$ cat src/rtl/mult_pkg.sv
// Shared types and default sizing for the multiplier feeder and its operand FIFO.
package mult_pkg;

    localparam int DEFAULT_W     = 16;
    localparam int DEFAULT_DEPTH = 4;
    localparam int COUNT_W       = $clog2(DEFAULT_DEPTH) + 1;

    typedef enum logic [1:0] {
        IDLE  = 2'b00,
        START = 2'b01,
        LOAD  = 2'b10,
        BUSY  = 2'b11
    } state_t;

endpackage

$ cat src/rtl/operand_fifo.sv
// Circular-buffer FIFO holding packed {a, b} operand pairs for the multiplier feeder.
module operand_fifo #(
    parameter int W     = 16,
    parameter int DEPTH = 4
) (
    input  logic                     clk,
    input  logic                     rst,
    input  logic                     push,
    input  logic [2*W-1:0]           push_data,
    input  logic                     pop,
    output logic [2*W-1:0]           pop_data,
    output logic                     full,
    output logic                     empty,
    output logic [$clog2(DEPTH):0]   count
);

    localparam int AW = $clog2(DEPTH);

    logic [2*W-1:0] mem [DEPTH];
    logic [AW-1:0]  wr_ptr;
    logic [AW-1:0]  rd_ptr;
    logic           do_push;
    logic           do_pop;

    assign full     = (count == (AW+1)'(DEPTH));
    assign empty    = (count == '0);
    assign do_push  = push && !full;
    assign do_pop   = pop && !empty;
    assign pop_data = mem[rd_ptr];

    // Storage carries no reset; the pointers and count define what is valid.
    always_ff @(posedge clk) begin
        if (do_push) begin
            mem[wr_ptr] <= push_data;
        end
    end

    // DEPTH is a power of two, so the pointers wrap by plain overflow.
    always_ff @(posedge clk or negedge rst) begin
        if (!rst) begin
            wr_ptr <= '0;
            rd_ptr <= '0;
            count  <= '0;
        end else begin
            if (do_push) begin
                wr_ptr <= wr_ptr + 1'b1;
            end
            if (do_pop) begin
                rd_ptr <= rd_ptr + 1'b1;
            end
            case ({do_push, do_pop})
                2'b10:   count <= count + 1'b1;
                2'b01:   count <= count - 1'b1;
                default: count <= count;
            endcase
        end
    end

endmodule

$ cat src/rtl/mult_feeder.sv
// Sequences queued operand pairs through the Start/Done multiplier, with a watchdog
// and a single-entry valid/ready output register.
module mult_feeder
    import mult_pkg::*;
#(
    parameter int W       = DEFAULT_W,
    parameter int DEPTH   = DEFAULT_DEPTH,
    parameter int TIMEOUT = 255
) (
    input  logic                     clk,
    input  logic                     rst,
    input  logic                     in_valid,
    output logic                     in_ready,
    input  logic [W-1:0]             in_a,
    input  logic [W-1:0]             in_b,
    output logic                     mul_start,
    output logic [W-1:0]             mul_a,
    output logic [W-1:0]             mul_b,
    input  logic                     mul_done,
    input  logic [2*W-1:0]           mul_result,
    output logic                     out_valid,
    input  logic                     out_ready,
    output logic [2*W-1:0]           out_data,
    output logic                     err,
    output logic [$clog2(DEPTH):0]   fifo_count
);

    localparam int WDW = $clog2(TIMEOUT + 1);

    state_t          state;
    state_t          next_state;
    logic            fifo_full;
    logic            fifo_empty;
    logic [2*W-1:0]  fifo_head;
    logic            pop;
    logic            capture;
    logic            abort;
    logic [WDW-1:0]  wd_count;

    assign in_ready  = !fifo_full;
    assign mul_start = (state == START);

    operand_fifo #(
        .W     (W),
        .DEPTH (DEPTH)
    ) u_fifo (
        .clk       (clk),
        .rst       (rst),
        .push      (in_valid),
        .push_data ({in_a, in_b}),
        .pop       (pop),
        .pop_data  (fifo_head),
        .full      (fifo_full),
        .empty     (fifo_empty),
        .count     (fifo_count)
    );

    always_ff @(posedge clk or negedge rst) begin
        if (!rst) begin
            state <= IDLE;
        end else begin
            state <= next_state;
        end
    end

    // A launch waits for the output register to drain, so a result is never overwritten.
    // Done is checked before the watchdog so a Done on the final cycle still wins.
    always_comb begin
        next_state = state;
        pop        = 1'b0;
        capture    = 1'b0;
        abort      = 1'b0;
        case (state)
            IDLE: begin
                if (!fifo_empty && !out_valid) begin
                    pop        = 1'b1;
                    next_state = START;
                end
            end
            START:   next_state = LOAD;
            LOAD:    next_state = BUSY;
            BUSY: begin
                if (mul_done) begin
                    capture    = 1'b1;
                    next_state = IDLE;
                end else if (int'(wd_count) >= TIMEOUT - 1) begin
                    abort      = 1'b1;
                    next_state = IDLE;
                end
            end
            default: next_state = IDLE;
        endcase
    end

    // Watchdog counts from zero in LOAD; at TIMEOUT-1 in BUSY the next edge would reach TIMEOUT.
    always_ff @(posedge clk or negedge rst) begin
        if (!rst) begin
            mul_a     <= '0;
            mul_b     <= '0;
            out_valid <= 1'b0;
            out_data  <= '0;
            err       <= 1'b0;
            wd_count  <= '0;
        end else begin
            if (pop) begin
                {mul_a, mul_b} <= fifo_head;
            end
            if (capture) begin
                out_data  <= mul_result;
                out_valid <= 1'b1;
            end else if (out_valid && out_ready) begin
                out_valid <= 1'b0;
            end
            if (abort) begin
                err <= 1'b1;
            end
            if (state == START) begin
                wd_count <= '0;
            end else if (state == LOAD || state == BUSY) begin
                wd_count <= wd_count + 1'b1;
            end
        end
    end

endmodule

$ cat config.mk
export PLATFORM = ihp-sg13g2
export DESIGN_NAME = mult_feeder
export DESIGN_NICKNAME = d
export VERILOG_FILES = /design/src/rtl/mult_pkg.sv /design/src/rtl/operand_fifo.sv /design/src/rtl/mult_feeder.sv
export SDC_FILE = /design/constraint.sdc
export NUM_CORES = 1
export LEC_CHECK = 0
export BUFFER_PORTS_ARGS = -buffer_cell sg13g2_buf_2
export CAP_MARGIN = 20
export CORE_MARGIN = 20
export CORE_UTILIZATION = 50
export DETAILED_ROUTE_END_ITERATION = 10
export PLACE_DENSITY_LB_ADDON = 0.08
export REMOVE_ABC_BUFFERS = 1
export SLEW_MARGIN = 5
export SYNTH_ARGS = -nofsm -noshare
export SYNTH_HDL_FRONTEND = slang
export SYNTH_SLANG_ARGS = --single-unit
$ cat constraint.sdc
create_clock -name clk -period 1.2 [get_ports clk]
set_input_delay 0.36 -clock clk [delete_from_list [all_inputs] [get_ports clk]]
set_output_delay 0.36 -clock clk [all_outputs]
set_load 0.05 [all_outputs]
# Word level (Yosys, flattened, before mapping)
# Memories as Yosys holds them, arrays and structs flattened. A register that Yosys moved wholly into a read port is not among the register bits.
# Index checks and enable logic that the tools add are counted.
# W data, S select, Z words.
word_totals:
  register_bits: 51
  latchBits: 0
  mem_bits_rw: 128
  mem_bits_ro: 0
  out_inout_bits: 71
  wordCells: 56
  mem_count: 1
classes:
  n_addsub: 5
  multipliers: 0
  div: 0
  n_lt_le_gt_ge: 1
  n_eq_ne: 8
  n_shift: 0
  mux: 18
  bitwise_logic: 0
  reduce_logical: 15
memory_table:
  columns: ["memory", "words", "word_bits", "read_ports", "rd_clocked_by_memory_dff", "wr", "line", "rtl"]
  rows:
  - ["u_fifo.mem", 4, 32, 1, 1, 1, "operand_fifo.sv:19", "logic [2*W-1:0] mem [DEPTH];"]
ops:
  columns: ["op", "n"]
  rows:
  - ["$mux W8", 2]
  - ["$mux W1", 11]
  - ["$add A8 B1 Y8 const B", 1]
  - ["$ge A8 B8 Y1 const B", 1]
  - ["$pmux W2 S4", 1]
  - ["$eq A2 B2 Y1 const B", 3]
  - ["$mux W2", 3]
  - ["$pmux W3 S2", 1]
  - ["$reduce_bool A2 Y1", 3]
  - ["$add A2 B1 Y2 const B", 2]
  - ["$eq A2 B1 Y1 const B", 2]
  - ["$logic_and A1 B1 Y1", 4]
  - ["$logic_not A1 Y1", 4]
  - ["$add A3 B1 Y3 const B", 1]
  - ["$eq A3 B3 Y1 const B", 1]
  - ["$logic_not A3 Y1", 1]
  - ["$ne A3 B3 Y1 const B", 1]
  - ["$sub A3 B1 Y3 const B", 1]
  - ["$logic_not A2 Y1", 1]
  - ["$ne A2 B2 Y1 const B", 1]
  - ["$reduce_and A2 Y1", 1]
  - ["$logic_or A1 B1 Y1", 1]

# Depth between registers and ports, before layout
# Gate-level depths: netlist of run 1.
logic_depth:
  ltp_word: 8
  depth_mapped: 7

# Hierarchy
# From an unflattened synthesis of run 1, not the netlist that was laid out.
unflattened:
  hier_cells: 566
  area_unflattened_um2: 16638.0
modules_own_cells:
  columns: ["module", "n_inst", "cells_per_inst", "area_each_um2"]
  rows:
  - ["operand_fifo", 1, 362, 10984.4]
  - ["mult_feeder", 1, 204, 5653.6]

# Least setup slack after synthesis of run 1
# Ideal clock, no wire load.
synth_path:
  path_type: "register to register"
  start: "reg u_fifo.count[0]"
  end: "mem u_fifo.mem[2][10] in the netlist's numbering"
  arrival_ns: 1.329
  required_ns: 1.078
  path_slack_ns: -0.251
  path_stages_with_launch: 8
  period_less_slack_ns: 1.451
  cell_sequence: "dfrbpq_1 buf_16 nor2_1 nand2_1 nand4_1 buf_4 buf_8 mux2_1"
synth_via:
  elab_chain_cells: 5
synth_lines:
  columns: ["item", "line", "rtl"]
  rows:
  - ["start: declaration", "operand_fifo.sv:14", "output logic [$clog2(DEPTH):0] count"]
  - ["start signal: assignment", "operand_fifo.sv:52", "2'b10: count <= count + 1'b1;"]
  - ["start signal: assignment", "operand_fifo.sv:53", "2'b01: count <= count - 1'b1;"]
  - ["start signal: assignment", "operand_fifo.sv:54", "default: count <= count;"]
  - ["$eq A3 B3 Y1", "operand_fifo.sv:25", "assign full = (count == (AW+1)'(DEPTH));"]
  - ["$logic_not A1 Y1", null, null]
  - ["net in_ready", "mult_feeder.sv:13", "output logic in_ready,"]
  - ["$logic_and A1 B1 Y1", "operand_fifo.sv:27", "assign do_push = push && !full;"]
  - ["$mux W1", "operand_fifo.sv:33", "if (do_push) begin"]
  - ["$mux W1 (implied by the code)", "operand_fifo.sv:34", "mem[wr_ptr] <= push_data;"]
  - ["end: declaration", "operand_fifo.sv:19", null]
# The timed path passes the listed nets, and every way through them passes these cells.

# Worst setup path after layout of run 1
layout_path:
  start: "reg u_fifo.count[0]"
  end: "out fifo_count[0]"
layout_rtl:
  columns: ["item", "line", "rtl"]
  rows:
  - ["end: declaration", "mult_feeder.sv:25", "output logic [$clog2(DEPTH):0] fifo_count"]
# No word-level cell between the ends.

==> results of run 1 <==
-- sequential cells by signal (all words and copies together), names as in the netlist --
name and cells:
out_valid 1, mul_b 16, state 2, mul_a 16
wd_count 8, u_fifo.mem 128, u_fifo.rd_ptr 2, u_fifo.wr_ptr 2
err 1, u_fifo.count 3, out_data 32
-- cells in the final DEF, fill, tap and decap left out, types with 3 or more instances in the layout --
cell and count:
nand4_1 4, nand2b_1 3, buf_4 14, buf_2 156, dfrbpq_1 206, buf_16 32, dfrbpq_2 5, nor2_1 4
xnor2_1 4, o21ai_1 8, nand2_1 11, buf_8 25, buf_1 30, inv_1 8, mux4_1 32, nand3_1 3
a21oi_1 7, tiehi 128, mux2_1 192, and2_1 3, mux2_2 4, nor2b_1 3
-- layer usage --
metal / routed length (microns) / share of wire, % / vias up
Metal1: - / - / 2810
Metal2: 14230 / 51 / 2317
Metal3: 13460 / 48 / 20
Metal4: 66 / 0.24 / 0
Metal5: 0 / 0 / -
-- how the worst max path moves through the flow --
| stage | end | slack (ps) | cells past startpoint |
|---|---|---|---|
| 2_1_floorplan | u_fifo.mem[2][0] | -1390 | 4 |
| 3_3_place_gp | u_fifo.mem[1][2] | -30 | 7 |
| 3_5_place_dp | u_fifo.mem[1][26] | -50 | 7 |
| 4_1_cts | in_ready | -3 | 3 |
| 5_1_grt | fifo_count[0] | -3 | 2 |
| 6_report | fifo_count[0] | 60 | 2 |
-- power by group through the flow --
stage | clock network (mW) | logic (mW) | registers (mW)
2_1_floorplan | 0 | 4.86 | 17.4
3_3_place_gp | 0 | 9.19 | 15.6
3_5_place_dp | 0 | 9.29 | 15.7
4_1_cts | 5.84 | 9.41 | 15.7
5_1_grt | 6.08 | 9.94 | 15.9
6_report | 5.77 | 9.35 | 15.6
-- final cells by class --
| cell class | count | share of cell area, % |
|---|---|---|
| tie | 128 | 4.490 |
| timing repair buffer | 223 | 11.81 |
| clock buffer | 34 | 6.929 |
| multi-input combinational | 298 | 26.51 |
| inverter | 9 | 0.2456 |
| sequential | 211 | 50.01 |
-- worst max-delay path: cells and delay by family (launching register included) --
kind,cells,cell delay (ps)
buf+inv,2,260
flops,1,210
-- kinds of logic after synthesis --
group / after synthesis
multiplexers: 228
flip-flops: 211
buffers and inverters: 47
AND/OR/NAND/NOR: 45
AO/OA/AOI/OAI: 19
XOR/XNOR: 6
other: 1
-- what timing repair did --
item	in CTS	in global routing
resized for setup	10	7
pin swaps	0	2
setup buffers	1	3
endpoints found under the setup margin	4	5
-- through the flow --
step / cells / utilization [%] / total power [mW]
after floorplan: 646 / - / 22.22
after global placement: 865 / 59.28 / 24.77
after detailed placement: 865 / 59.28 / 25.01
after CTS: 900 / 63.84 / 30.90
after global routing: 903 / 64.01 / 31.94
final: 903 / 64.01 / 30.72
==> impl_metrics.sql, run 1 <==
INSERT INTO impl_metrics (metric_group, metric, value, unit) VALUES
('floorplanning', 'die_w', '222.2', 'microns'),
('yosys', 'synthMostInstantiatedCell', 'dfrbpq_1', ''),
('power_and_ir_drop', 'combPwrFrac', '30.4', '%'),
('power_and_ir_drop', 'worst_ir_drop_vdd', '0.02928', 'V'),
('detailed_routing', 'final_antenna_net_count', '0', ''),
('clocking', 'cts_tree', 'done', ''),
('global_route', 'groute.usage.overall', '7.475', '%'),
('clocking', 'clkSlewWorstSetupHoldPaths', '30', 'ps'),
('global_route', 'grt_antenna_before_repair', '0', ''),
('yosys', 'yosys_register_bits', '211', ''),
('clocking', 'holdBufCountCts', '0', ''),
('hold_path', 'worstHoldPathCells', '2', ''),
('power_and_ir_drop', 'power_frac_clock', '18.8', '%'),
('critical_path', 'startpoint', 'u_fifo.count[0]', ''),
('yosys', 'synth_comb_area_leader', 'multiplexers', ''),
('timing', 'period_needed', '1141', 'ps'),
('timing', 'total_negative_slack', '0', 'ps'),
('clocking', 'clockBufferDepth', '3', ''),
('yosys', 'synth_simple_gate_area_share', '2.516', '%'),
('yosys', 'synth_cell_types', '33', ''),
('floorplanning', 'fp.dieH', '222.2', 'microns'),
('detailed_routing', 'drt-vias-per-instance', '5.700', ''),
('placed_design', 'portBuffers', '139', ''),
('global_route', 'grt_pass1_wl', '42.54', 'mm'),
('yosys', 'yosysTopAreaCell', 'dfrbpq_1', ''),
('global_route', 'grt_max_degree', '9', ''),
('floorplanning', 'tapcell.inserted', '0', ''),
('yosys', 'mappedNetlistArea', '16590', 'sq um'),
('critical_path', 'path_max_fanout', '6', ''),
('critical_path', 'r2r_setup_slack', '80', 'ps'),
('critical_path', 'crit_required', '840', 'ps'),
('finish', 'finish.net_count', '972', ''),
('timing', 'timing_worst_slew_pin_value', '268.7', 'ps'),
('timing', 'min_setup_slack_post_route', '58.67', 'ps'),
('critical_path', 'endpoint_kind', 'output port', ''),
('critical_path', 'timing.critical_path.from_type', 'flop', ''),
('timing', 'final_cycle_utilization_of_the_critical_path', '95.11', '%'),
('finish', 'area_grow_syn2layout', '24.71', '%'),
('global_route', 'grt_pass1_vias', '5844', ''),
('yosys', 'synthTopCellsByCount', 'dfrbpq_1, mux2_1, mux4_1', ''),
('clocking', 'clock_latency', '300', 'ps'),
('timing', 'setup_viol', '0', ''),
('timing', 'drv_slew', '0', ''),
('yosys', 'post_synth_xor_area_fraction', '0.5250', '%'),
('finish', 'multi_input_area', '5485', 'sq um'),
('floorplanning', 'fp.coreArea', '32320', 'sq um'),
('critical_path', 'r2r_end', 'mul_b[9]', ''),
('global_route', 'groute.layer.metal3.usage', '12.93', '%'),
('global_route', 'grt_max_usage_layer', 'Metal2', ''),
('timing', 'fanout_violations', '0', ''),
('yosys', 'synth-main-ff-cell', 'dfrbpq_1', ''),
('detailed_routing', 'wl_per_cell', '30.75', 'microns'),
('yosys', 'register_area_share_after_synthesis', '62.31', '%'),
('hold_path', 'min_from', 'out_ready', ''),
('critical_path', 'timing.reg2reg.worst_path_depth', '6', ''),
('flow_run', 'cap_violations', '0', ''),
('timing', 'worst_hold_slack', '197.7', 'ps'),
('timing', 'final.setup_skew', '12.69', 'ps'),
('yosys', 'synth.top_cells.by_area', 'dfrbpq_1, mux2_1, mux4_1', ''),
('power_and_ir_drop', 'power.net_switching', '7.620', 'mW'),
('status', 'status', 'finished, final reports clean', ''),
('timing', 'hold_violations', '0', ''),
('finish', 'num_antenna_cells', '0', ''),
('power_and_ir_drop', 'power.internal', '23.10', 'mW'),
('finish', 'final_layout_size_suffix_gt1_share', '26.91', '%'),
('detailed_routing', 'detail_route.wirelength', '27.76', 'mm'),
('power_and_ir_drop', 'power_switching_share', '24.81', '%'),
('clocking', 'cts-htree-levels', '2', ''),
('finish', 'regArea', '10350', 'sq um'),
('timing', 'rsz0062_at_grt', 'true', ''),
('timing', 'timing.fmax', '0.8762', 'GHz');
No activity file was read; power rests on OpenSTA's default activity.
==> run 2: changes to the inputs <==
--- a/config.mk
+++ b/config.mk
@@ -11,6 +11,7 @@
 export CORE_UTILIZATION = 50
 export DETAILED_ROUTE_END_ITERATION = 10
 export PLACE_DENSITY_LB_ADDON = 0.08
+export RECOVER_POWER = 50
 export REMOVE_ABC_BUFFERS = 1
 export SLEW_MARGIN = 5
 export SYNTH_ARGS = -nofsm -noshare
==> run 2 against run 1 <==
  * Clock skew hardly changed
  * Non-clock buffer count stayed put
  * Clock power hardly changed
  * Register-to-register slack hardly changed
  * Cell count stayed put
  * Critical endpoint unchanged
  * Sequential cell count stayed put
  * Routed wire length hardly changed
  * Highest routed layer unchanged
  * Clock-buffer cell count stayed put
  * Die area stayed put
  * Final area is 0.51% lower
  * Worst hold slack better by 0.77 ps
  * Sequential share of layout area is 0.26 points higher
==> impl_metrics.sql, run 2 (synthesis results as in run 1) <==
INSERT INTO impl_metrics (metric_group, metric, value, unit) VALUES
('global_route', 'grt_pass1_wl', '42.54', 'mm'),
('critical_path', 'worst_ep_arrival_time', '780', 'ps'),
('clocking', 'clock_latency', '300', 'ps'),
('detailed_routing', 'pre_repair_dr_iteration_count', '4', ''),
('placed_design', 'dp_hpwl', '21.60', 'mm'),
('placed_design', 'portBuffers', '139', ''),
('placed_design', 'pre_cts_slack', '-47.09', 'ps'),
('finish', 'top_register', 'u_fifo.mem', ''),
('global_route', 'grt_max_degree', '9', ''),
('power_and_ir_drop', 'leakagePower', '907.3', 'nW'),
('timing', 'rsz0062_at_grt', 'true', ''),
('clocking', 'clockBufferDepth', '3', ''),
('critical_path', 'path_max_fanout', '6', ''),
('timing', 'timing.fmax', '0.8784', 'GHz'),
('floorplanning', 'fp.coreArea', '32320', 'sq um'),
('finish', 'finish.net_count', '972', ''),
('floorplanning', 'die_w', '222.2', 'microns'),
('critical_path', 'r2r_setup_slack', '80', 'ps'),
('detailed_routing', 'metal2_length', '14.26', 'mm'),
('global_route', 'grt_antenna_before_repair', '0', ''),
('global_route', 'grt_pass1_vias', '5844', ''),
('global_route', 'groute.usage.overall', '7.475', '%'),
('clocking', 'holdBufCountCts', '0', ''),
('floorplanning', 'tapcell.inserted', '0', ''),
('detailed_routing', 'dr_wl_metal4', '75', 'microns'),
('placed_design', 'finalWeightedCongestion', '0.5081', ''),
('detailed_routing', 'drt-vias-per-instance', '5.689', ''),
('floorplanning', 'fp.dieH', '222.2', 'microns'),
('detailed_routing', 'dr_wl_metal3', '13.45', 'mm'),
('clocking', 'cts-htree-levels', '2', ''),
('timing', 'final.setup_skew', '12.27', 'ps'),
('clocking', 'cts_buf_count', '32', ''),
('critical_path', 'r2r-start', 'state[0]', ''),
('clocking', 'tritoncts_num_sinks', '211', ''),
('critical_path', 'startpoint', 'u_fifo.count[0]', ''),
('finish', 'layout.cells.most_common', 'dfrbpq_1', ''),
('detailed_routing', 'detail_route.wirelength', '27.78', 'mm'),
('finish', 'reg.largest.list', 'u_fifo.mem x128, out_data x32', ''),
('detailed_routing', 'drt_iter0_drc', '156', ''),
('floorplanning', 'io-pin-count', '140', ''),
('critical_path', 'timing.reg2reg.worst_path_depth', '6', ''),
('finish', 'area_grow_syn2layout', '24.07', '%'),
('placed_design', 'placed_cells_incl_taps', '865', ''),
('hold_path', 'hold_path_class', 'in2reg', ''),
('critical_path', 'setup.worst_path.class', 'reg2out', ''),
('critical_path', 'crit_required', '840', 'ps'),
('finish', 'fin_area', '20580', 'sq um'),
('clocking', 'clkSlewWorstSetupHoldPaths', '30', 'ps'),
('floorplanning', 'initial_standard_cell_utilization_of_the_core', '51.33', '%'),
('timing', 'slew-limit-headroom', '89.38', '%'),
('hold_path', 'hold_path_end', 'out_valid', ''),
('clocking', 'cts_root_buf', 'buf_8', ''),
('finish', 'largest_register_ff_count', '128', ''),
('detailed_routing', 'dr_total_vias', '5137', ''),
('critical_path', 'timing.critical_path.from_type', 'flop', ''),
('global_route', 'global_route_overflow', '0', ''),
('flow_run', 'cap_violations', '0', ''),
('status', 'status', 'finished, final reports clean', ''),
('detailed_routing', 'wl_per_cell', '30.77', 'microns'),
('timing', 'min_setup_slack_post_route', '61.55', 'ps'),
('timing', 'setup_viol', '0', ''),
('power_and_ir_drop', 'worst_ir_drop_vdd', '0.02929', 'V'),
('hold_path', 'worstHoldPathCells', '2', ''),
('critical_path', 'endpoint_kind', 'output port', ''),
('finish', 'fin_cells', '903', ''),
('timing', 'fanout_violations', '0', ''),
('finish', 'num_antenna_cells', '0', ''),
('critical_path', 'r2r_end', 'mul_b[9]', ''),
('timing', 'final_cycle_utilization_of_the_critical_path', '94.87', '%'),
('timing', 'timing_worst_slew_pin_value', '266.2', 'ps'),
('floorplanning', 'die_outline_area', '49350', 'sq um'),
('timing', 'drv_slew', '0', ''),
('critical_path', 'critical_path.slowest_cell', 'dfrbpq_2', ''),
('hold_path', 'min_from', 'out_ready', ''),
('detailed_routing', 'residual_drc', '0', ''),
('placed_design', 'post_dp_cell_area', '19160', 'sq um'),
('floorplanning', 'rows', '47', ''),
('power_and_ir_drop', 'pwr_density_cell', '1491', 'nW/um^2'),
('clocking', 'cts_tree', 'done', ''),
('timing', 'hold_violations', '0', ''),
('finish', 'fillerInstances', '1461', ''),
('detailed_routing', 'final_antenna_net_count', '0', ''),
('critical_path', 'critical_path_cell_sequence', 'buf_2 > buf_4', ''),
('critical_path', 'max_incr_delay_on_cp', '210', 'ps'),
('finish', 'layout_common_cells', 'dfrbpq_1, mux2_1, buf_2', ''),
('finish', 'final_layout_size_suffix_gt1_share', '25.58', '%'),
('timing', 'period_needed', '1138', 'ps');
-- run 2: cell count changes in the layout (fill, tap and decap cells not counted) --
cell	previous run	this run
buf_1	30	41
buf_2	156	149
buf_8	25	22
a21oi_1	7	8
a21oi_2	1	0
buf_16	32	31
-- run 2: how the worst max path moves through the flow --
| stage | to | slack, ps | depth (start not counted) |
|---|---|---|---|
| 5_1_grt | fifo_count[0] | -3 | 2 |
| 3_3_place_gp | u_fifo.mem[1][2] | -30 | 7 |
| 2_1_floorplan | u_fifo.mem[2][0] | -1390 | 4 |
| 4_1_cts | in_ready | -3 | 3 |
| 6_report | fifo_count[0] | 60 | 2 |
| 3_5_place_dp | u_fifo.mem[1][26] | -50 | 7 |
-- run 2: critical path, delay by kind of cell (launching register included) --
kind	cells	cell delay [ps]
buf+inv	2	260
flops	1	210
-- run 2: report_power, final --
| part | internal, mW | switching (mW) |
|---|---|---|
| logic | 4.97 | 4.36 |
| clock network | 3.79 | 1.97 |
| registers | 14.3 | 1.29 |
| total | 23.1 | 7.61 |
-- run 2: what timing repair did --
action | CTS | global route
setup buffers | 1 | 3
pin swaps | 0 | 2
gates resized for setup | 10 | 7
setup endpoints to repair | 4 | 5
gates cloned | 0 | 0
endpoints found under the hold margin | 0 | 0
-- run 2: layout make-up --
cell class | count | area, sq um | share of cell area, %
timing repair buffer | 223 | 2344 | 11.39
inverter | 9 | 50.80 | 0.2468
multi-input combinational | 298 | 5479 | 26.62
sequential | 211 | 10350 | 50.26
tie | 128 | 929.0 | 4.513
clock buffer | 34 | 1433 | 6.964
-- run 2: per-stage QoR --
step | power [mW] | utilization, % | hold WS [ps] | TNS (ps)
2_1_floorplan | 22.22 | - | 279.7 | -117900
3_3_place_gp | 24.77 | 59.28 | 295.9 | -703.9
3_5_place_dp | 25.01 | 59.28 | 302.5 | -912.0
4_1_cts | 30.90 | 63.84 | 182.5 | -2.746
5_1_grt | 31.91 | 63.68 | 173.1 | -3.054
6_report | 30.70 | 63.68 | 198.4 | 0
-- run 2: metal layers --
metal	part of all wire, %	vias up	track usage [%]
Metal5	0	-	0
Metal4	0.27	0	0
Metal3	48	21	12.93
Metal2	51	2308	17.40
Metal1	-	2808	-
==> run 3: changes to the inputs <==
--- a/config.mk
+++ b/config.mk
@@ -9,7 +9,9 @@
 export CAP_MARGIN = 20
 export CORE_MARGIN = 20
 export CORE_UTILIZATION = 50
+export CTS_BUF_LIST = sg13g2_buf_16
 export DETAILED_ROUTE_END_ITERATION = 10
+export HOLD_SLACK_MARGIN = 0.03
 export PLACE_DENSITY_LB_ADDON = 0.08
 export RECOVER_POWER = 50
 export REMOVE_ABC_BUFFERS = 1
==> run 3 against run 2 <==
  * Global-route usage about the same
  * Cell count decreased by 0.33%
  * Sequential share of layout area increased by 0.16 points
  * Sequential power about the same
  * Setup slack improved by 4.7 ps
  * Routed wire length decreased by 0.21%
  * Utilization decreased by 0.23 points
  * Total power increased by 0.21%
  * Register-to-register slack about the same
  * Clock-buffer cell count unchanged
  * Final area decreased by 0.36%
  * Combinational power decreased by 3.2%
  * Largest power group unchanged
  * Highest routed layer unchanged
==> impl_metrics.sql, run 3 (synthesis results as in run 1) <==
INSERT INTO impl_metrics (metric_group, metric, value, unit) VALUES
('status', 'status', 'finished, final reports clean', ''),
('placed_design', 'portBuffers', '139', ''),
('timing', 'timing_worst_slew_pin_value', '270.3', 'ps'),
('detailed_routing', 'wl_per_cell', '30.81', 'microns'),
('finish', 'top_register', 'u_fifo.mem', ''),
('detailed_routing', 'drt_iter0_drc', '177', ''),
('floorplanning', 'die_w', '222.2', 'microns'),
('detailed_routing', 'pre_repair_dr_iteration_count', '5', ''),
('power_and_ir_drop', 'power_switching_share', '24.78', '%'),
('detailed_routing', 'dr_total_vias', '5143', ''),
('floorplanning', 'rows', '47', ''),
('clocking', 'cts-htree-levels', '2', ''),
('finish', 'fillerInstances', '1485', ''),
('global_route', 'grt_antenna_before_repair', '0', ''),
('clocking', 'cts_root_buf', 'buf_16', ''),
('floorplanning', 'initial_standard_cell_utilization_of_the_core', '51.33', '%'),
('timing', 'final.setup_skew', '5.609', 'ps'),
('clocking', 'tritoncts_num_sinks', '211', ''),
('critical_path', 'setup.worst_path.class', 'reg2reg', ''),
('finish', 'regArea', '10340', 'sq um'),
('hold_path', 'hold_path_class', 'in2reg', ''),
('finish', 'final_layout_size_suffix_gt1_share', '18.78', '%'),
('critical_path', 'endpoint_kind', 'flop', ''),
('global_route', 'global_route_overflow', '0', ''),
('clocking', 'clockBufferDepth', '3', ''),
('power_and_ir_drop', 'leakagePower', '905.3', 'nW'),
('detailed_routing', 'dr_wl_metal4', '22', 'microns'),
('placed_design', 'dp_hpwl', '21.60', 'mm'),
('floorplanning', 'die_outline_area', '49350', 'sq um'),
('detailed_routing', 'top_layer_used', 'Metal4', ''),
('timing', 'min_setup_slack_post_route', '66.20', 'ps'),
('power_and_ir_drop', 'power.net_switching', '7.623', 'mW'),
('timing', 'hold_violations', '0', ''),
('power_and_ir_drop', 'combPwrFrac', '29.4', '%'),
('power_and_ir_drop', 'seqPwrFrac', '50.7', '%'),
('power_and_ir_drop', 'power_frac_clock', '20.0', '%'),
('timing', 'total_negative_slack', '0', 'ps'),
('power_and_ir_drop', 'power.internal', '23.14', 'mW'),
('finish', 'reg.largest.list', 'u_fifo.mem x128, out_data x32', ''),
('timing', 'final_cycle_utilization_of_the_critical_path', '94.48', '%'),
('detailed_routing', 'detail_route.wirelength', '27.73', 'mm'),
('critical_path', 'crit_required', '1330', 'ps'),
('power_and_ir_drop', 'worst_ir_drop_vdd', '0.02222', 'V'),
('critical_path', 'path_max_fanout', '8', ''),
('timing', 'worst_hold_slack', '251.9', 'ps'),
('finish', 'layout.cells.most_common', 'dfrbpq_1', ''),
('detailed_routing', 'drt-vias-per-instance', '5.714', ''),
('finish', 'layout_common_cells', 'dfrbpq_1, mux2_1, tiehi', ''),
('timing', 'drv_slew', '0', ''),
('placed_design', 'finalWeightedCongestion', '0.5081', ''),
('timing', 'fanout_violations', '0', ''),
('floorplanning', 'io-pin-count', '140', ''),
('finish', 'area_grow_syn2layout', '23.62', '%'),
('clocking', 'clkSlewWorstSetupHoldPaths', '20', 'ps'),
('timing', 'setup_viol', '0', ''),
('detailed_routing', 'residual_drc', '0', ''),
('clocking', 'cts_tree', 'done', ''),
('detailed_routing', 'final_antenna_net_count', '0', ''),
('timing', 'timing.fmax', '0.8820', 'GHz'),
('critical_path', 'r2r-start', 'u_fifo.rd_ptr[0]', ''),
('finish', 'finish.net_count', '969', ''),
('global_route', 'groute.usage.overall', '7.479', '%'),
('hold_path', 'min_from', 'out_ready', ''),
('floorplanning', 'tapcell.inserted', '0', ''),
('global_route', 'grt_pass1_wl', '42.55', 'mm'),
('critical_path', 'worst_ep_arrival_time', '1260', 'ps'),
('floorplanning', 'fp.coreArea', '32320', 'sq um'),
('clocking', 'holdBufCountCts', '0', ''),
('detailed_routing', 'dr_wl_metal3', '13.45', 'mm'),
('timing', 'slew-limit-headroom', '89.22', '%'),
('finish', 'largest_register_ff_count', '128', ''),
('global_route', 'grt_max_degree', '9', ''),
('critical_path', 'timing.critical_path.from_type', 'flop', ''),
('finish', 'multi_input_area', '5470', 'sq um'),
('power_and_ir_drop', 'pwr_density_cell', '1500', 'nW/um^2'),
('clocking', 'cts_buf_count', '32', ''),
('timing', 'period_needed', '1134', 'ps'),
('placed_design', 'pre_cts_slack', '-47.09', 'ps'),
('detailed_routing', 'metal2_length', '14.25', 'mm'),
('flow_run', 'cap_violations', '0', ''),
('finish', 'num_antenna_cells', '0', ''),
('critical_path', 'startpoint', 'u_fifo.rd_ptr[0]', ''),
('timing', 'rsz0062_at_grt', 'true', ''),
('clocking', 'clock_latency', '250', 'ps'),
('floorplanning', 'fp.dieH', '222.2', 'microns'),
('global_route', 'grt_pass1_vias', '5840', '');
-- run 3: changes by cell type in the layout (fill, tap and decap cells not counted), sizes merged --
cell and change:
buf -3
-- run 3: timing repair --
item / CTS / global route
pin swaps: 0 / 1
resized for setup: 6 / 4
setup buffers: 1 / 0
endpoints found under the setup margin: 3 / 4
gates cloned: 0 / 0
-- run 3: critical path, cell delays in order (launching register included) --
cell and delay (ps):
dfrbpq_1 230, buf_1 240, buf_8 170, mux4_1 250, mux2_1 120
-- run 3: area by class of cell --
type / instances / area share [%]
inverter: 9 / 0.2389
clock buffer: 34 / 7.520
sequential: 211 / 50.43
multi-input combinational: 298 / 26.67
timing repair buffer: 220 / 10.61
tie: 128 / 4.530
-- run 3: power by group through the flow --
stage,clock network [mW],logic (mW),registers [mW]
floorplan,0,4.86,17.4
global placement,0,9.19,15.6
detailed placement,0,9.29,15.7
CTS,6.21,9.39,15.7
global route,6.45,9.63,15.9
finish,6.14,9.03,15.6
-- run 3: routing by layer --
| layer | vias up | global-route usage, % |
|---|---|---|
| Metal4 | 0 | 0 |
| Metal2 | 2335 | 17.46 |
| Metal3 | 12 | 12.90 |
| Metal5 | - | 0 |
| Metal1 | 2796 | - |
-- run 3: path summary, 6_finish.rpt --
path,endpoint,slack [ps],cells after the start
worst max-delay path,mul_a[6],70,4
worst min-delay path,out_valid,250,2
worst max register to register,mul_a[6],70,4
worst min register to register,u_fifo.wr_ptr[0],310,1
max in group asynchronous,out_data[19],100,4
min in group asynchronous,err,380,1
-- run 3: stage by stage --
| step | total power, mW | area, sq um | util, % | instances |
|---|---|---|---|---|
| floorplan | 22.22 | 16790 | - | 646 |
| global placement | 24.77 | 19160 | 59.28 | 865 |
| detailed placement | 25.01 | 19160 | 59.28 | 865 |
| CTS | 31.26 | 20730 | 64.14 | 900 |
| global route | 31.98 | 20510 | 63.45 | 900 |
| finish | 30.76 | 20510 | 63.45 | 900 |
